**src/rtl/spy_meas_pkg.sv**
```systemverilog
// Shared types and helpers for the spy delay-path measurement controller.
package spy_meas_pkg;

    localparam int unsigned SPY_DLY_W   = 8;
    localparam int unsigned SPY_TRIAL_W = 16;

    typedef enum logic [2:0] {
        StIdle,
        StLaunch,
        StWait,
        StCheck,
        StSettle,
        StDone
    } meas_state_e;

    // Widths up to 32 bits; callers zero-extend and truncate around the call.
    function automatic logic [31:0] sat_inc(input logic [31:0] val, input logic [31:0] max);
        return (val >= max) ? max : val + 32'd1;
    endfunction

endpackage

```
**src/rtl/spy_sat_counter.sv**
```systemverilog
// Saturating up-counter with synchronous clear, used for the pass and fail tallies.
module spy_sat_counter
    import spy_meas_pkg::*;
#(
    parameter int unsigned TRIAL_W = SPY_TRIAL_W
) (
    input  logic               clk,
    input  logic               rst,
    input  logic               clear_i,
    input  logic               inc_i,
    output logic [TRIAL_W-1:0] count_o
);

    localparam logic [TRIAL_W-1:0] CntMax = '1;

    logic [TRIAL_W-1:0] count_d, count_q;

    always_comb begin
        count_d = count_q;
        if (clear_i) begin
            count_d = '0;
        end else if (inc_i) begin
            count_d = TRIAL_W'(sat_inc(32'(count_q), 32'(CntMax)));
        end
    end

    always_ff @(posedge clk or posedge rst) begin
        if (rst) begin
            count_q <= '0;
        end else begin
            count_q <= count_d;
        end
    end

    assign count_o = count_q;

endmodule

```
**src/rtl/spy_path_meas_ctrl.sv**
```systemverilog
// Launch/capture sequencer for one spy delay path with pass/fail tallies.
// Define SPY_FIRST_FAIL_EN to add first_fail_idx/first_fail_vld reporting.
module spy_path_meas_ctrl
    import spy_meas_pkg::*;
#(
    parameter int unsigned DLY_W     = SPY_DLY_W,
    parameter int unsigned TRIAL_W   = SPY_TRIAL_W,
    parameter int unsigned SETTLE    = 4,
    parameter bit          INVERTING = 1'b0
) (
    input  logic               clk,
    input  logic               rst,
    input  logic               start,
    input  logic               abort,
    input  logic [DLY_W-1:0]   sample_delay,
    input  logic [TRIAL_W-1:0] num_trials,
    output logic               path_launch,
    input  logic               path_capture,
    output logic               busy,
    output logic               done,
    output logic               aborted,
    output logic [TRIAL_W-1:0] pass_cnt,
    output logic [TRIAL_W-1:0] fail_cnt
`ifdef SPY_FIRST_FAIL_EN
    ,
    output logic [TRIAL_W-1:0] first_fail_idx,
    output logic               first_fail_vld
`endif
);

    // Settle count reaches D + SETTLE - 1 with D up to 2**DLY_W - 1.
    localparam int unsigned SetMax = (1 << DLY_W) + SETTLE - 2;
    localparam int unsigned SetW   = (SetMax < 2) ? 1 : $clog2(SetMax + 1);

    meas_state_e        state_d, state_q;
    logic               launch_d, launch_q;
    logic               busy_d, busy_q;
    logic               done_d, done_q;
    logic               aborted_d, aborted_q;
    logic               cap_d, cap_q;
    logic [DLY_W-1:0]   delay_d, delay_q;
    logic [DLY_W-1:0]   dly_cnt_d, dly_cnt_q;
    logic [SetW-1:0]    settle_cnt_d, settle_cnt_q;
    logic [TRIAL_W-1:0] trials_d, trials_q;
    logic [TRIAL_W-1:0] trial_idx_d, trial_idx_q;

    logic start_acc;
    logic check_now;
    logic match;

    assign start_acc = (state_q == StIdle) && start;
    assign check_now = (state_q == StCheck);
    assign match     = (cap_q == (launch_q ^ INVERTING));

    always_comb begin
        state_d      = state_q;
        launch_d     = launch_q;
        busy_d       = busy_q;
        done_d       = 1'b0;
        aborted_d    = aborted_q;
        delay_d      = delay_q;
        dly_cnt_d    = dly_cnt_q;
        settle_cnt_d = settle_cnt_q;
        trials_d     = trials_q;
        trial_idx_d  = trial_idx_q;
        cap_d        = cap_q;

        unique case (state_q)
            StIdle: begin
                if (start) begin
                    delay_d     = (sample_delay == '0) ? DLY_W'(1) : sample_delay;
                    trials_d    = num_trials;
                    trial_idx_d = '0;
                    busy_d      = 1'b1;
                    aborted_d   = 1'b0;
                    state_d     = (num_trials == '0) ? StDone : StLaunch;
                end
            end
            StLaunch: begin
                launch_d  = ~launch_q;
                dly_cnt_d = delay_q - DLY_W'(1);
                state_d   = StWait;
            end
            StWait: begin
                if (dly_cnt_q == '0) begin
                    cap_d   = path_capture;
                    state_d = StCheck;
                end else begin
                    dly_cnt_d = dly_cnt_q - DLY_W'(1);
                end
            end
            StCheck: begin
                trial_idx_d  = trial_idx_q + TRIAL_W'(1);
                settle_cnt_d = SetW'(delay_q) + SetW'(SETTLE) - SetW'(1);
                state_d      = StSettle;
            end
            StSettle: begin
                if (settle_cnt_q == '0) begin
                    state_d = (trial_idx_q < trials_q) ? StLaunch : StDone;
                end else begin
                    settle_cnt_d = settle_cnt_q - SetW'(1);
                end
            end
            StDone: begin
                done_d  = 1'b1;
                busy_d  = 1'b0;
                state_d = StIdle;
            end
            default: state_d = StIdle;
        endcase

        // Abort overrides everything except the tally of a CHECK in the same cycle.
        if (abort && (state_q != StIdle)) begin
            state_d   = StIdle;
            launch_d  = launch_q;
            busy_d    = 1'b0;
            done_d    = 1'b0;
            aborted_d = 1'b1;
        end
    end

    always_ff @(posedge clk or posedge rst) begin
        if (rst) begin
            state_q      <= StIdle;
            launch_q     <= 1'b0;
            busy_q       <= 1'b0;
            done_q       <= 1'b0;
            aborted_q    <= 1'b0;
            cap_q        <= 1'b0;
            delay_q      <= '0;
            dly_cnt_q    <= '0;
            settle_cnt_q <= '0;
            trials_q     <= '0;
            trial_idx_q  <= '0;
        end else begin
            state_q      <= state_d;
            launch_q     <= launch_d;
            busy_q       <= busy_d;
            done_q       <= done_d;
            aborted_q    <= aborted_d;
            cap_q        <= cap_d;
            delay_q      <= delay_d;
            dly_cnt_q    <= dly_cnt_d;
            settle_cnt_q <= settle_cnt_d;
            trials_q     <= trials_d;
            trial_idx_q  <= trial_idx_d;
        end
    end

    spy_sat_counter #(.TRIAL_W(TRIAL_W)) u_pass_cnt (
        .clk     (clk),
        .rst     (rst),
        .clear_i (start_acc),
        .inc_i   (check_now && match),
        .count_o (pass_cnt)
    );

    spy_sat_counter #(.TRIAL_W(TRIAL_W)) u_fail_cnt (
        .clk     (clk),
        .rst     (rst),
        .clear_i (start_acc),
        .inc_i   (check_now && !match),
        .count_o (fail_cnt)
    );

`ifdef SPY_FIRST_FAIL_EN
    logic [TRIAL_W-1:0] ff_idx_d, ff_idx_q;
    logic               ff_vld_d, ff_vld_q;

    always_comb begin
        ff_idx_d = ff_idx_q;
        ff_vld_d = ff_vld_q;
        if (start_acc) begin
            ff_idx_d = '0;
            ff_vld_d = 1'b0;
        end else if (check_now && !match && !ff_vld_q) begin
            ff_idx_d = trial_idx_q;
            ff_vld_d = 1'b1;
        end
    end

    always_ff @(posedge clk or posedge rst) begin
        if (rst) begin
            ff_idx_q <= '0;
            ff_vld_q <= 1'b0;
        end else begin
            ff_idx_q <= ff_idx_d;
            ff_vld_q <= ff_vld_d;
        end
    end

    assign first_fail_idx = ff_idx_q;
    assign first_fail_vld = ff_vld_q;
`endif

    assign path_launch = launch_q;
    assign busy        = busy_q;
    assign done        = done_q;
    assign aborted     = aborted_q;

endmodule

```
**config.mk**
```make
export PLATFORM = ihp-sg13g2
export DESIGN_NAME = spy_path_meas_ctrl
export DESIGN_NICKNAME = d
export VERILOG_FILES = /design/src/rtl/spy_meas_pkg.sv /design/src/rtl/spy_sat_counter.sv /design/src/rtl/spy_path_meas_ctrl.sv
export SDC_FILE = /design/constraint.sdc
export NUM_CORES = 1
export LEC_CHECK = 0
export BUFFER_PORTS_ARGS = -buffer_cell sg13g2_buf_2
export CAP_MARGIN = 20
export CORE_UTILIZATION = 55
export CTS_CLUSTER_DIAMETER = 200
export DETAILED_ROUTE_END_ITERATION = 7
export GPL_TIMING_DRIVEN = 0
export PLACE_DENSITY_LB_ADDON = 0.2
export SYNTH_ARGS = -nofsm -noshare
export SYNTH_HDL_FRONTEND = slang
export SYNTH_SLANG_ARGS = --single-unit
```
**constraint.sdc**
```tcl
create_clock -name clk -period 3.5 [get_ports clk]
set_input_delay 0.525 -clock clk [delete_from_list [all_inputs] [get_ports clk]]
set_output_delay 0.525 -clock clk [all_outputs]
set_load 0.01 [all_outputs]
```
**ihp-sg13g2_excerpts/config.mk**
```make
# From ihp-sg13g2/config.mk (excerpt)
# A value set with ?= is a default, which the design's own settings replace.
export DONT_USE_CELLS += \
sg13g2_lgcp_1 \
sg13g2_sighold \
sg13g2_slgcp_1 \
sg13g2_dfrbp_2
export IO_PLACER_V ?= Metal2
export IO_PLACER_H ?= Metal3
export CORE_MARGIN ?= 17.5
export PLACE_DENSITY ?= 0.65
export MIN_ROUTING_LAYER    ?= Metal2
export MAX_ROUTING_LAYER    ?= Metal5
```
**ihp-sg13g2_excerpts/tech.lef**
```lef
# From ihp-sg13g2/lef/sg13g2_tech.lef (excerpt)
LAYER Metal2
  TYPE ROUTING ;
  DIRECTION VERTICAL ;
  PITCH 0.48 ;
  WIDTH 0.20 ;
END Metal2
LAYER Metal3
  TYPE ROUTING ;
  DIRECTION HORIZONTAL ;
  PITCH 0.42 ;
  WIDTH 0.20 ;
END Metal3
LAYER Metal4
  TYPE ROUTING ;
  DIRECTION VERTICAL ;
  PITCH 0.48 ;
  WIDTH 0.20 ;
END Metal4
LAYER Metal5
  TYPE ROUTING ;
  DIRECTION HORIZONTAL ;
  PITCH 0.42 ;
  WIDTH 0.20 ;
END Metal5
# From ihp-sg13g2/lef/sg13g2_stdcell.lef (excerpt)
SITE CoreSite
  CLASS CORE ;
  SIZE 0.48 BY 3.78 ;
END CoreSite
```
**ihp-sg13g2_excerpts/setRC.tcl**
```tcl
# From ihp-sg13g2/setRC.tcl (excerpt)
# kohm/um and pF/um, for estimates until the routed wires are extracted.
set_layer_rc -layer Metal2 -resistance 2.53519E-03 -capacitance 1.69121E-04
set_layer_rc -layer Metal3 -resistance 1.54329E-03 -capacitance 1.82832E-04
set_layer_rc -layer Metal4 -resistance 6.31424E-04 -capacitance 1.66454E-04
set_layer_rc -layer Metal5 -resistance 6.84051E-04 -capacitance 8.57431E-05
set_wire_rc -signal -resistance 2.07259E-03 -capacitance 1.73072E-04
set_wire_rc -clock -resistance 2.48603E-03 -capacitance 1.44812E-04
```
**ihp-sg13g2_excerpts/cells.lib**
```liberty
/* An excerpt, not the whole library; the values are those that the flow read. Cells: for some kinds
   of gate, the type with the most total area after synthesis of the first run. It also covers part
   of the worst setup path after layout of the first run. Some of that path's arcs have their delay
   table, in full. Further tables are examples, with their first few index points only. Everything
   else is left out. */
/* ihp-sg13g2/lib/sg13g2_stdcell_typ_1p20V_25C.lib */
library (sg13g2_stdcell_typ_1p20V_25C) {
  delay_model : table_lookup;
  capacitive_load_unit (1,pf);
  leakage_power_unit : "1pW";
  time_unit : "1ns";
  voltage_unit : "1V";
  nom_temperature : 25;
  nom_voltage : 1.2;
  operating_conditions (sg13g2_stdcell_typ_1p20V_25C) {
    process : 1;
    temperature : 25;
    voltage : 1.2;
  }
  lu_table_template (TIMING_DELAY_7x7ds1) {
    variable_1 : input_net_transition;
    variable_2 : total_output_net_capacitance;
  }
  power_lut_template (passive_POWER_7x1ds1) {
    variable_1 : input_transition_time;
  }
  cell (sg13g2_buf_8) {
    area : 23.5872;
    pin (X) {
      direction : "output";
      function : "A";
      timing () {
        related_pin : "A";
        timing_sense : positive_unate;
        timing_type : combinational;
        cell_rise (TIMING_DELAY_7x7ds1) {
          index_1 ("0.0186, 0.0966, 0.174, 0.3294, 0.6408, 1.263, 2.5074");
          index_2 ("0.001, 0.1872, 0.312, 0.5184, 0.864, 1.44, 2.4");
          values ( \
            "0.0558704, 0.128711, 0.172578, 0.244419, 0.365035, 0.565099, 0.898737", \
            "0.0936785, 0.167695, 0.211413, 0.283443, 0.403843, 0.604508, 0.938082", \
            "0.118276, 0.194256, 0.23788, 0.309986, 0.430223, 0.630608, 0.964049", \
            "0.153844, 0.234287, 0.277558, 0.348997, 0.468887, 0.668695, 1.00243", \
            "0.202884, 0.292883, 0.335451, 0.406911, 0.526009, 0.725633, 1.05896", \
            "0.269509, 0.377137, 0.419155, 0.489546, 0.608051, 0.806617, 1.13888", \
            "0.359444, 0.487487, 0.536873, 0.606497, 0.725066, 0.923544, 1.25452" \
          );
        }
      }
    }
    pin (A) {
      direction : "input";
      capacitance : 0.00856578;
    }
  }
  cell (sg13g2_dfrbpq_1) {
    area : 48.9888;
    cell_leakage_power : 510.516;
    pin (Q) {
      direction : "output";
      function : "IQ";
    }
    pin (CLK) {
      direction : "input";
      capacitance : 0.00276968;
      internal_power () {
        rise_power (passive_POWER_7x1ds1) {
          index_1 ("0.0186, 0.0966, 0.174");
          values ( \
            "0.0110468, 0.0106605, 0.0106869" \
          );
        }
      }
    }
    pin (D) {
      direction : "input";
      capacitance : 0.00141962;
    }
    pin (RESET_B) {
      direction : "input";
      capacitance : 0.00508666;
    }
    ff (IQ,IQN) {
      clear : "RESET_B'";
      clocked_on : "CLK";
      next_state : "D";
    }
  }
  cell (sg13g2_mux2_1) {
    area : 18.144;
    cell_leakage_power : 246.339;
    pin (X) {
      direction : "output";
      function : "(!S*A0)+(S*A1)";
    }
    pin (A0) {
      direction : "input";
      capacitance : 0.00278055;
    }
    pin (A1) {
      direction : "input";
      capacitance : 0.00288461;
    }
    pin (S) {
      direction : "input";
      capacitance : 0.00505031;
    }
  }
  cell (sg13g2_nand2_1) {
    area : 7.2576;
    cell_leakage_power : 81.2456;
    pin (Y) {
      direction : "output";
      function : "!(A*B)";
    }
    pin (A) {
      direction : "input";
      capacitance : 0.00288593;
    }
    pin (B) {
      direction : "input";
      capacitance : 0.00297812;
    }
  }
  cell (sg13g2_nor4_2) {
    area : 21.7728;
    pin (Y) {
      direction : "output";
      function : "!(A+B+C+D)";
      timing () {
        related_pin : "A";
        timing_sense : negative_unate;
        timing_type : combinational;
        cell_rise (TIMING_DELAY_7x7ds1) {
          index_1 ("0.0186, 0.0966, 0.174, 0.3294, 0.6408, 1.263, 2.5074");
          index_2 ("0.001, 0.0468, 0.078, 0.1296, 0.216, 0.36, 0.6");
          values ( \
            "0.111204, 0.386114, 0.570494, 0.875226, 1.38517, 2.23498, 3.65122", \
            "0.13666, 0.41212, 0.597162, 0.9026, 1.41326, 2.26325, 3.67965", \
            "0.153314, 0.431654, 0.616906, 0.92241, 1.43355, 2.28362, 3.69974", \
            "0.175937, 0.465974, 0.651832, 0.95763, 1.47227, 2.31937, 3.73643", \
            "0.202236, 0.523651, 0.715443, 1.02435, 1.53574, 2.3867, 3.80406", \
            "0.226634, 0.61119, 0.819002, 1.14323, 1.66535, 2.51877, 3.93516", \
            "0.251214, 0.738489, 0.981652, 1.3404, 1.89618, 2.77534, 4.20275" \
          );
        }
      }
    }
    pin (A) {
      direction : "input";
      capacitance : 0.00575888;
    }
    pin (B) {
      direction : "input";
      capacitance : 0.00571716;
    }
    pin (C) {
      direction : "input";
      capacitance : 0.00567206;
    }
    pin (D) {
      direction : "input";
      capacitance : 0.00553397;
    }
  }
  cell (sg13g2_o21ai_1) {
    area : 9.072;
    cell_leakage_power : 126.64;
    pin (Y) {
      direction : "output";
      function : "!((A1+A2)*B1)";
    }
    pin (A1) {
      direction : "input";
      capacitance : 0.00337155;
    }
    pin (A2) {
      direction : "input";
      capacitance : 0.0033406;
    }
    pin (B1) {
      direction : "input";
      capacitance : 0.00320963;
    }
  }
}
```
Cells and area after synthesis of the first run, for the excerpt's cell types
{ "synth_cells_by_type": {"columns": ["cell_type", "n", "area_um2"], "rows": [
  ["dfrbpq_1", 97, 4751.9],
  ["o21ai_1", 62, 562.5],
  ["mux2_1", 24, 435.5],
  ["nand2_1", 48, 348.4],
  ["nor4_2", 4, 87.1],
  ["buf_8", 3, 70.8],
  ["other types (30)", 365, 3452.1],
  ["all cells", 603, 9708.2]
]} }

Worst setup path after layout of the first run, arc by arc
Extracted parasitics: loads include the wires, and delays are computed at the effective capacitance, not at the whole load.
{ "layout_path_start": {"kind": "register -> register", "launch_clock_arrival_ns": 0.3370} }
{ "layout_path_arcs": {"columns": ["cell_type", "arc", "edges", "wire_delay_in_ns", "input_slew_ns", "load_pF", "cell_delay_ns", "t_out_ns"], "rows": [
  ["dfrbpq_1", "CLK -> Q", "rise -> fall", 0.0000, 0.0367, 0.0097, 0.1843, 0.5213],
  ["buf_8", "A -> X", "fall -> fall", 0.0001, 0.0385, 0.0253, 0.0810, 0.6024],
  ["nand3b_1", "A_N -> Y", "fall -> fall", 0.0003, 0.0252, 0.0043, 0.0992, 0.7019],
  ["buf_4", "A -> X", "fall -> fall", 0.0000, 0.0649, 0.0161, 0.0952, 0.7971],
  ["buf_1", "A -> X", "fall -> fall", 0.0001, 0.0282, 0.0578, 0.1883, 0.9855],
  ["nor4_2", "A -> Y", "fall -> rise", 0.0012, 0.1828, 0.0133, 0.2296, 1.2164],
  ["nor2b_2", "B_N -> Y", "rise -> rise", 0.0002, 0.1791, 0.0105, 0.1713, 1.3879],
  ["buf_8", "A -> X", "rise -> rise", 0.0001, 0.0753, 0.0087, 0.0864, 1.4744],
  ["buf_1", "A -> X", "rise -> rise", 0.0001, 0.0208, 0.0342, 0.1462, 1.6207],
  ["nand3_1", "C -> Y", "rise -> fall", 0.0004, 0.1450, 0.0183, 0.2070, 1.8281],
  ["nor3_1", "C -> Y", "fall -> rise", 0.0002, 0.1752, 0.0074, 0.1595, 1.9878],
  ["a221oi_1", "C1 -> Y", "rise -> fall", 0.0001, 0.1459, 0.0036, 0.0690, 2.0569]
]} }
{ "layout_path_end": {"arrival_ns": 2.0569, "required_time_ns": 3.7018, "slack_ns": 1.6449} }

==> results.py, run 1 <==
metrics = {
    "timing": {
        "hold_violations": 0,
        "setup_viol": 0,
        "finalHoldWorstSlack_ns": 0.298,
        "finalSetupTns_ns": 0,
        "worstMarginPinSlew_ns": 0.326,
        "finalClockSkew_ns": 0.00492,
        "slew_violations": 0,
        "slew_headroom_pct": 87.0,
        "fmax_mhz": 539,
        "post-route-period-util_pct": 53.0,
        "drv_fanout": 1,
        "period_minus_slack_ns": 1.86,
        "rsz0062_at_grt": "no",
    },
    "pwr": {
        "ir_drop_uv": 3950,
        "power_density_nw_per_um2": 317,
        "p_leak_nw": 434,
    },
    "placed_design": {
        "portBuffers": 62,
        "place.gp.congestion": 0.522,
        "dpl.hpwl_mm": 15.3,
    },
    "floorplan": {
        "tap_cells": 0,
        "core_um2": 17000,
        "ios": 65,
        "start_util_pct": 57.0,
        "rows": 34,
        "die_y_um": 168,
        "die_area_um2": 28200,
        "die_x_um": 168,
    },
    "final_layout": {
        "diodes": 0,
        "final_net_count": 752,
        "area_growth_syn_to_layout_pct": 13.6,
        "drive_above_1_share_pct": 14.5,
        "fill_cells": 863,
    },
    "clock_tree": {
        "clk_latency_ns": 0.34,
        "hold_buffers": 0,
        "cts.path.max_buffers": 2,
        "cts_root_buf": "buf_4",
        "cts_num_sinks": 97,
        "cts_buffers": 17,
        "cts_tree": "done",
        "clkSlewWorstSetupHoldPaths_ns": 0.04,
        "cts-htree-levels": 4,
        "cts_resized": 0,
        "cts_setup_buffers": 0,
    },
    "route": {
        "drc": 0,
        "wl_metal3_mm": 8.49,
        "routed_wirelength_mm": 19.7,
        "dr_wl_metal4_um": 819,
        "drtIter0Drc": 337,
        "via_per_inst": 6.58,
        "drt-metal2-wl_mm": 10.4,
        "vias": 4842,
        "drtAntennaViolNets": 0,
        "first_pass_iters": 4,
        "wl_per_cell_um": 26.8,
    },
    "setup_path": {
        "cp-startpoint": "state_q[2]$_DFFE_PP0P_",
        "crit_fanout": 8,
        "r2r_end": "u_fail_cnt.count_o[14]$_DFFE_PP0P_",
        "path_class": "reg2reg",
        "startpoint_type": "flip-flop",
        "r2r_slack_ns": 1.64,
        "arrival_ns": 2.06,
        "rr_worst_depth": 11,
        "crit_end": "u_fail_cnt.count_o[14]$_DFFE_PP0P_",
        "worst_setup_path_end_kind": "flip-flop",
        "required_ns": 3.70,
        "rr_startpoint": "state_q[2]$_DFFE_PP0P_",
    },
    "synth": {
        "yosys.area_share.simple_pct": 24.7,
        "ys_ff_latch": 97,
        "ys_seq_area_share_pct": 48.9,
        "synth-compound-area-share_pct": 13.7,
        "synth_mux_area_share_pct": 4.49,
        "syn_nets": 632,
        "synth_top_area_share_pct": 48.9,
        "ys_types": 36,
        "yosysWarnings": 1,
        "post-synth-top-count-cell": "dfrbpq_1",
        "synth_top_area_cell": "dfrbpq_1",
        "synth_area_um2": 9710,
        "netlist_instances": 603,
        "synth.area.top_cells": "dfrbpq_1 (49%), o21ai_1 (5.8%), mux2_1 (4.5%), nand2_1 (3.6%), a21oi_1 (3.2%)",
        "synth_xor_area_share_pct": 2.39,
        "synth_commonest_cells": "dfrbpq_1 (97), o21ai_1 (62), nand2_1 (48)",
        "syn_avg_cell_area_um2": 16.1,
        "synthFlopType": "dfrbpq_1",
        "synth_comb_area_leader": "simple AND/OR/NAND/NOR gates",
    },
    "global_route": {
        "grt_overflow": 0,
        "grt_first_pass_wirelength_mm": 31.5,
        "antenna_found_initial": 0,
        "grt_pass1_vias": 4852,
        "grt_max_degree": 17,
        "grt_usage_pct": 9.63,
    },
    "worst_hold_path": {
        "hold_path_class": "reg2reg",
    },
    "run_status": {
        "status": "finished with violations",
        "violations": "fanout limit",
    },
    "flow_run": {
        "max_cap_viol_count": 0,
    },
}
## logic make-up after synthesis
logic type | Yosys count
AO/OA/AOI/OAI | 133
XOR/XNOR | 16
buffers and inverters | 75
flip-flops | 97
multiplexers | 24
AND/OR/NAND/NOR | 258
## registers in the layout, summed over array words and instances (netlist names)
signal              cells
cap_q                   1
trial_idx_q            16
path_launch             1
trials_q               16
u_fail_cnt.count_o     16
u_pass_cnt.count_o     16
done                    1
aborted                 1
state_q                 3
settle_cnt_q            9
busy                    1
delay_q                 8
dly_cnt_q               8
## critical path, cell delays in order (launching register included)
cell	delay, ns
dfrbpq_1	0.18
buf_8	0.08
nand3b_1	0.10
buf_4	0.10
buf_1	0.19
nor4_2	0.23
nor2b_2	0.17
buf_8	0.09
buf_1	0.15
nand3_1	0.21
nor3_1	0.16
a221oi_1	0.07
## placed cells by master (no fill, tap or decap), drive strengths merged, types with 2 or more instances in the layout
master and n:
buf 159, dfrbpq 97, o21ai 62, inv 49
nand2 48, nor2 44, a21oi 35, nand3 28
nor3 28, mux2 24, and2 22, nor2b 19
a22oi 18, nand2b 18, nand4 15, nor4 14
xnor2 12, a221oi 12, nand3b 7, and4 7
a21o 6, xor2 4, or2 3, and3 2
or4 2
## power breakdown
| part | internal [mW] | switching (mW) |
|---|---|---|
| clock network | 0.358 | 0.291 |
| registers | 1.87 | 0.136 |
| logic | 0.375 | 0.472 |
| total | 2.60 | 0.899 |
## layout make-up
cell class	instances	area [um2]	area share (%)
repair buffers	101	846	7.67
clock buffers	17	392	3.55
clock inverters	15	81.6	0.740
flip-flops and latches	97	4750	43.1
inverters	34	187	1.69
multi-input cells	431	4390	39.8
plain buffers	41	377	3.42
## how the worst min path moves through the flow
stage                                from                         end  cells after the start
2_1_floorplan    dly_cnt_q[3]$_DFFE_PP0P_    dly_cnt_q[3]$_DFFE_PP0P_                      2
6_report         dly_cnt_q[3]$_DFFE_PP0P_    dly_cnt_q[3]$_DFFE_PP0P_                      2
5_1_grt        trial_idx_q[4]$_DFFE_PP0P_  trial_idx_q[4]$_DFFE_PP0P_                      1
4_1_cts          dly_cnt_q[3]$_DFFE_PP0P_    dly_cnt_q[3]$_DFFE_PP0P_                      2
3_3_place_gp     dly_cnt_q[3]$_DFFE_PP0P_    dly_cnt_q[3]$_DFFE_PP0P_                      2
3_5_place_dp     dly_cnt_q[3]$_DFFE_PP0P_    dly_cnt_q[3]$_DFFE_PP0P_                      2
## routing by layer
metal	GRT usage, %	vias up	share of wire (%)
Metal5	0	-	0.086
Metal3	14.7	143	43
Metal4	0.307	2	4.2
Metal1	-	2441	-
Metal2	24.7	2256	53
## through the flow
| step | setup slack, ns | std cells | cell area, um2 | utilization (%) | power (mW) |
|---|---|---|---|---|---|
| 5_1_grt | 1.52 | 736 | 11000 | 64.8 | 3.67 |
| 6_report | 1.64 | 736 | 11000 | 64.8 | 3.50 |
| 3_5_place_dp | 1.51 | 704 | 10600 | 62.0 | 2.86 |
| 3_3_place_gp | 0.409 | 665 | 10300 | 60.3 | 2.79 |
| 2_1_floorplan | 1.10 | 603 | 9710 | - | 2.59 |
| 4_1_cts | 1.65 | 736 | 11000 | 64.8 | 3.50 |
Note: power is estimated with default switching activity, not from simulation.
==> run 2, diff against run 1 <==
- CORE_UTILIZATION: 55 -> 53
- clock period: 3.5 -> 1.55 ns (I/O delays scaled with it)
==> run 2 against run 1 <==
Effect of this change:
- the run still ends with fanout limit unresolved
- global-route usage down 0.19 points
- first-iteration DRC count down 3.0%
- register-to-register slack got worse by 1.6 ns
- critical path type unchanged
- cell count is 1.2% higher
- die area rose by 3.0%
- worst setup slack lost 1.6 ns
- largest power group unchanged
- clock skew about the same
- sequential share of layout area decreased by 0.55 points
==> results.py, run 2 (same netlist as run 1, synthesis figures left out) <==
metrics = {
    "global_route": {
        "grt_pass1_vias": 4962,
        "grt_max_degree": 17,
        "grt_usage_pct": 9.44,
        "antenna_found_initial": 0,
        "grt_overflow": 0,
        "grt_first_pass_wirelength_mm": 31.8,
    },
    "placed_design": {
        "preCtsSetupSlack_ns": -0.267,
        "place.gp.congestion": 0.529,
        "portBuffers": 62,
        "dpl.hpwl_mm": 15.3,
        "dp_cells": 704,
    },
    "worst_hold_path": {
        "min_to": "trials_q[3]$_DFFE_PP0P_",
        "hold_path_class": "in2reg",
        "hold_depth": 3,
        "worstHoldStart": "num_trials[3]",
    },
    "pwr": {
        "switching_share_pct": 25.7,
        "pwr-share-seq_pct": 57.3,
        "power.switching_mw": 2.04,
        "pwr-share-clk_pct": 18.4,
        "comb_power_share_pct": 24.3,
        "ir_drop_uv": 6690,
        "p_leak_nw": 478,
        "internal_power_mw": 5.89,
        "power_density_nw_per_um2": 710,
    },
    "timing": {
        "slew_headroom_pct": 88.1,
        "post-route-period-util_pct": 95.1,
        "finalSetupTns_ns": 0,
        "setup_slack_ns": 0.0756,
        "hold_violations": 0,
        "drv_fanout": 1,
        "slew_violations": 0,
        "finalHoldWorstSlack_ns": 0.0697,
        "period_minus_slack_ns": 1.47,
        "fmax_mhz": 678,
        "setup_viol": 0,
        "worstMarginPinSlew_ns": 0.298,
        "finalClockSkew_ns": 0.00521,
        "rsz0062_at_grt": "no",
    },
    "clock_tree": {
        "cts_num_sinks": 97,
        "cts_tree": "done",
        "hold_buffers": 0,
        "cts-htree-levels": 4,
        "cts_buffers": 17,
        "cts_root_buf": "buf_4",
        "cts.path.max_buffers": 2,
        "clkSlewWorstSetupHoldPaths_ns": 0.04,
        "clk_latency_ns": 0.34,
    },
    "route": {
        "drc": 0,
        "via_per_inst": 6.57,
        "drtIter0Drc": 327,
        "first_pass_iters": 5,
        "routed_wirelength_mm": 19.9,
        "vias": 4896,
        "drtAntennaViolNets": 0,
        "wl_per_cell_um": 26.7,
    },
    "setup_path": {
        "slowest_stage": "dfrbpq_2",
        "r2r_slack_ns": 0.08,
        "arrival_ns": 1.68,
        "r2r_end": "u_fail_cnt.count_o[8]$_DFFE_PP0P_",
        "crit_fanout": 8,
        "path_class": "reg2reg",
        "worstPathCellList": "nand3b_1, buf_4, buf_16, nor4_2, buf_1, buf_1, buf_1, and2_1, buf_1, and4_1, nor3_1",
        "cp_slowest_stage_delay_ns": 0.22,
        "rr_worst_depth": 11,
        "rr_startpoint": "state_q[1]$_DFFE_PP0P_",
        "required_ns": 1.76,
        "critPathMostFrequentCell": "buf_1",
        "worst_setup_path_end_kind": "flip-flop",
        "startpoint_type": "flip-flop",
    },
    "floorplan": {
        "tap_cells": 0,
        "core_um2": 17800,
        "rows": 35,
        "die_y_um": 170,
        "die_area_um2": 29000,
        "ios": 65,
        "die_x_um": 170,
        "start_util_pct": 54.4,
    },
    "final_layout": {
        "final_cell_mix": "dfrbpq_1 (95), buf_2 (76), buf_1 (67), o21ai_1 (62), nand2_1 (48)",
        "final_net_count": 761,
        "diodes": 0,
        "final_common_cell": "dfrbpq_1",
        "drive_above_1_share_pct": 16.4,
        "area_growth_syn_to_layout_pct": 15.1,
        "instances_no_fill": 745,
    },
    "run_status": {
        "violations": "fanout limit",
        "status": "finished with violations",
    },
    "flow_run": {
        "max_cap_viol_count": 0,
    },
}
run 2: changes by cell type in the layout (fill, tap and decap cells not counted):
cell      change
buf_1         +1
buf_16        +1
buf_2         +5
buf_4         +4
buf_8         -2
dfrbpq_1      -2
dfrbpq_2      +2
inv_1         -1
inv_2         +1
nor3_1        -2
nor3_2        +2
nor4_1        -2
nor4_2        +2
run 2: how the worst max path moves through the flow:
stage / from / to / slack (ns) / depth (start not counted)
after floorplan: rst / aborted$_DFFE_PP0P_ / 0.26 / 1
after global placement: rst / dly_cnt_q[1]$_DFFE_PP0P_ / -0.16 / 2
after detailed placement: state_q[2]$_DFFE_PP0P_ / u_fail_cnt.count_o[14]$_DFFE_PP0P_ / -0.27 / 11
after CTS: state_q[2]$_DFFE_PP0P_ / u_fail_cnt.count_o[14]$_DFFE_PP0P_ / 0.0004 / 11
after global routing: state_q[1]$_DFFE_PP0P_ / u_fail_cnt.count_o[14]$_DFFE_PP0P_ / 0.004 / 8
final: state_q[1]$_DFFE_PP0P_ / u_fail_cnt.count_o[8]$_DFFE_PP0P_ / 0.08 / 11
run 2: routing by layer:
layer,global-route usage [%],vias to the layer above,routed length (um)
Metal3,14.8,151,8600
Metal2,23.6,2274,10300
Metal4,0.425,5,902
Metal5,0,-,38
Metal1,-,2466,-
run 2: final cells by class:
type                    instances  area (um2)
flip-flops and latches         97        4760
multi-input cells             431        4430
inverters                      34         189
clock inverters                15        81.6
clock buffers                  17         392
fillers                       911        6670
plain buffers                  38         308
repair buffers                113        1020
run 2: stage by stage:
step / power, mW / area (um2) / utilization, %
3_5_place_dp: 6.45 / 10600 / 59.2
4_1_cts: 7.92 / 11100 / 62.0
2_1_floorplan: 5.85 / 9710 / -
3_3_place_gp: 6.30 / 10300 / 57.6
5_1_grt: 8.33 / 11200 / 62.6
6_report: 7.94 / 11200 / 62.6
run 2: power by group through the flow:
stage	registers (mW)	clock network, mW	logic, mW
3_5_place_dp	4.57	0	1.88
6_report	4.54	1.46	1.93
2_1_floorplan	4.48	0	1.37
4_1_cts	4.53	1.49	1.90
5_1_grt	4.60	1.58	2.15
3_3_place_gp	4.55	0	1.75
run 2: repair_timing:
action                                  CTS  global route
setup buffers                             4             8
hold endpoints to repair                  0             0
pin swaps                                 2             7
resized for setup                         5            21
endpoints found under the setup margin   19            31
run 2: critical path: cells and delay by family (launching register included):
kind	cells	cell delay [ns]
buf+inv	6	0.54
simple gates	5	0.58
flops	1	0.22
==> run 3, diff against run 2 <==
- SYNTH_HIERARCHICAL: unset -> 1
==> run 3 against run 2 <==
Effect of this change:
- the run still ends with fanout limit unresolved
- sequential power rose by 3%
- synthesized area grew 3.4%
- worst setup slack gained 0.0065 ns
- sequential share of layout area decreased by 1.6 points
- power up 9.3%
- wire length is 1.9% higher
- cell count rose by 3.4%
- die area rose by 2.7%
- flip-flop and latch count unchanged
- global-route usage is 0.12 points lower
- via count is 3.0% higher
==> results.py, run 3 <==
metrics = {
    "synth": {
        "netlist_instances": 631,
        "syn_avg_cell_area_um2": 15.9,
        "ys_ff_latch": 97,
        "synth_top_area_cell": "dfrbpq_1",
        "ys_seq_area_share_pct": 47.3,
        "syn_nets": 660,
        "post-synth-top-count-cell": "dfrbpq_1",
        "synthFlopType": "dfrbpq_1",
        "synth_commonest_cells": "dfrbpq_1 (97), o21ai_1 (70), nand2_1 (51)",
        "synth.area.top_cells": "dfrbpq_1 (47%), o21ai_1 (6.3%), mux2_1 (4.9%), a21oi_1 (4.1%), nand2_1 (3.7%)",
        "synth_top_area_share_pct": 47.3,
        "ys_types": 36,
        "yosysWarnings": 5,
        "synth_area_um2": 10000,
    },
    "pwr": {
        "pwr-share-clk_pct": 16.9,
        "pwr-share-seq_pct": 53.9,
        "internal_power_mw": 6.29,
        "power_density_nw_per_um2": 746,
        "ir_drop_uv": 9660,
        "switching_share_pct": 27.4,
        "p_leak_nw": 505,
        "comb_power_share_pct": 29.1,
        "power.switching_mw": 2.38,
    },
    "setup_path": {
        "path_class": "reg2reg",
        "crit_family": "buffers and inverters",
        "startpoint_type": "flip-flop",
        "slowest_stage": "dfrbpq_1",
        "rr_worst_depth": 10,
        "worstPathCellList": "buf_4, buf_16, nor2_1, and2_1, buf_2, a21oi_2, buf_2, buf_1, o21ai_1, o21ai_1",
        "critPathBufInv": 5,
        "cp-startpoint": "state_q[0]$_DFFE_PP0P_",
        "r2r_end": "settle_cnt_q[2]$_DFFE_PP0P_",
        "arrival_ns": 1.69,
        "r2r_slack_ns": 0.08,
        "required_ns": 1.77,
        "cp_slowest_stage_delay_ns": 0.17,
        "worst_setup_path_end_kind": "flip-flop",
        "crit_end": "settle_cnt_q[2]$_DFFE_PP0P_",
        "crit_fanout": 8,
        "crit_cells": 10,
        "rr_startpoint": "state_q[0]$_DFFE_PP0P_",
    },
    "floorplan": {
        "start_util_pct": 53.7,
        "die_y_um": 173,
        "rows": 36,
        "ios": 65,
        "core_um2": 18700,
        "die_x_um": 173,
        "die_area_um2": 29800,
        "tap_cells": 0,
    },
    "run_status": {
        "status": "finished with violations",
        "violations": "fanout limit",
    },
    "final_layout": {
        "diodes": 0,
        "final_cell_mix": "dfrbpq_1 (97), buf_2 (84), o21ai_1 (70), inv_1 (51), nand2_1 (48)",
        "area_growth_syn_to_layout_pct": 15.7,
        "fill_cells": 975,
        "final_common_cell": "dfrbpq_1",
        "final_net_count": 786,
        "drive_above_1_share_pct": 19.5,
    },
    "global_route": {
        "grt_usage_pct": 9.32,
        "use_metal3_pct": 13.3,
        "grt_first_pass_wirelength_mm": 31.8,
        "metal4_usage_pct": 0,
        "grt_pass1_vias": 4916,
        "globalRoutemetal2Util_pct": 25.3,
        "antenna_found_initial": 0,
        "top_usage_layer": "Metal2",
        "grt_overflow": 0,
        "grt_max_degree": 17,
    },
    "clock_tree": {
        "cts_buffers": 17,
        "cts_num_sinks": 97,
        "cts.path.max_buffers": 2,
        "cts-htree-levels": 4,
        "cts_root_buf": "buf_4",
        "clkSlewWorstSetupHoldPaths_ns": 0.04,
        "clk_latency_ns": 0.35,
        "cts_tree": "done",
        "hold_buffers": 0,
    },
    "timing": {
        "hold_violations": 0,
        "slew_violations": 0,
        "post-route-period-util_pct": 94.7,
        "period_minus_slack_ns": 1.47,
        "slew_headroom_pct": 86.9,
        "setup_viol": 0,
        "finalHoldWorstSlack_ns": 0.0624,
        "finalClockSkew_ns": 0.00478,
        "rsz0062_at_grt": "yes",
        "worstMarginPinSlew_ns": 0.328,
        "fmax_mhz": 681,
        "setup_slack_ns": 0.0821,
        "drv_fanout": 1,
    },
    "placed_design": {
        "portBuffers": 63,
        "preCtsSetupSlack_ns": -0.620,
        "dpl.hpwl_mm": 15.2,
        "place.gp.congestion": 0.505,
    },
    "route": {
        "drtAntennaViolNets": 0,
        "via_per_inst": 6.55,
        "first_pass_iters": 5,
        "vias": 5042,
        "drtIter0Drc": 385,
        "routed_wirelength_mm": 20.2,
        "wl_per_cell_um": 26.3,
        "drc": 0,
    },
    "worst_hold_path": {
        "worstHoldStart": "sample_delay[7]",
        "hold_depth": 3,
        "hold_path_class": "in2reg",
    },
    "flow_run": {
        "max_cap_viol_count": 0,
    },
}
==> run 3: cell types whose count changed in the layout (fill, tap and decap cells not counted), moves of 5 or more <==
cell / previous run / this run
buf_2: 76 / 84
nor4_2: 6 / 11
nor4_1: 8 / 14
o21ai_1: 62 / 70
buf_1: 67 / 44
a221oi_1: 12 / 6
nor3_1: 24 / 32
and2_1: 22 / 10
xnor2_1: 12 / 18
a22oi_1: 18 / 8
a21oi_1: 34 / 45
==> run 3: worst register-to-register path: stages, from the launching register on <==
cell and delay [ns]:
dfrbpq_1 0.17, buf_4 0.08, buf_16 0.08, nor2_1 0.17
and2_1 0.14, buf_2 0.13, a21oi_2 0.13, buf_2 0.12
buf_1 0.15, o21ai_1 0.13, o21ai_1 0.05
==> run 3: kinds of logic after synthesis <==
group	after synthesis	share of synthesized area, %
simple gates	270	25.0
compound gates	136	13.0
flops	97	47.3
buf+inv	75	5.93
mux	27	4.88
xor+xnor	26	3.76
==> run 3: stage by stage <==
step	std cells	power [mW]	util (%)	TNS (ns)	area [um2]
2_1_floorplan	631	6.33	-	0	10000
3_3_place_gp	694	6.86	56.8	-5.85	10600
3_5_place_dp	729	7.05	58.2	-17.10	10900
4_1_cts	767	8.59	61.5	0	11500
5_1_grt	770	9.11	62.2	-0.0616	11600
6_report	770	8.67	62.2	0	11600
==> run 3: power by group through the flow <==
stage | clock (mW) | sequential, mW | combinational (mW)
3_5_place_dp | 0 | 4.70 | 2.36
5_1_grt | 1.60 | 4.74 | 2.78
2_1_floorplan | 0 | 4.59 | 1.74
4_1_cts | 1.50 | 4.66 | 2.43
3_3_place_gp | 0 | 4.67 | 2.18
6_report | 1.47 | 4.68 | 2.53
==> run 3: worst min path at each step <==
stage | to | slack [ns]
CTS | trials_q[9]$_DFFE_PP0P_ | 0.05
finish | delay_q[7]$_DFFE_PP0P_ | 0.06
global route | trials_q[9]$_DFFE_PP0P_ | 0.04
detailed placement | path_launch$_DFFE_PP0P_ | 0.29
global placement | settle_cnt_q[6]$_DFFE_PP0P_ | 0.28
floorplan | settle_cnt_q[6]$_DFFE_PP0P_ | 0.27
==> run 3: layout make-up <==
class,instances,area (um2),area share [%]
clock buffer,17,392,3.37
buffer,34,376,3.23
sequential,97,4750,40.9
multi-input combinational,459,4770,41.0
clock inverter,15,81.6,0.703
inverter,39,218,1.87
timing repair buffer,109,1030,8.87
==> run 3: layer usage <==
layer	share of wire, %	vias to the layer above	wire length [um]
Metal2	55	2288	11100
Metal1	-	2552	-
Metal3	40	198	8120
Metal5	0.035	-	7
Metal4	5.2	4	1050
==> run 3: what timing repair did <==
| item | CTS | global route |
|---|---|---|
| endpoints found under the setup margin | 56 | 28 |
| cloned | 0 | 0 |
| pin swaps | 4 | 5 |
| setup buffers | 7 | 4 |
| resized for setup | 22 | 14 |
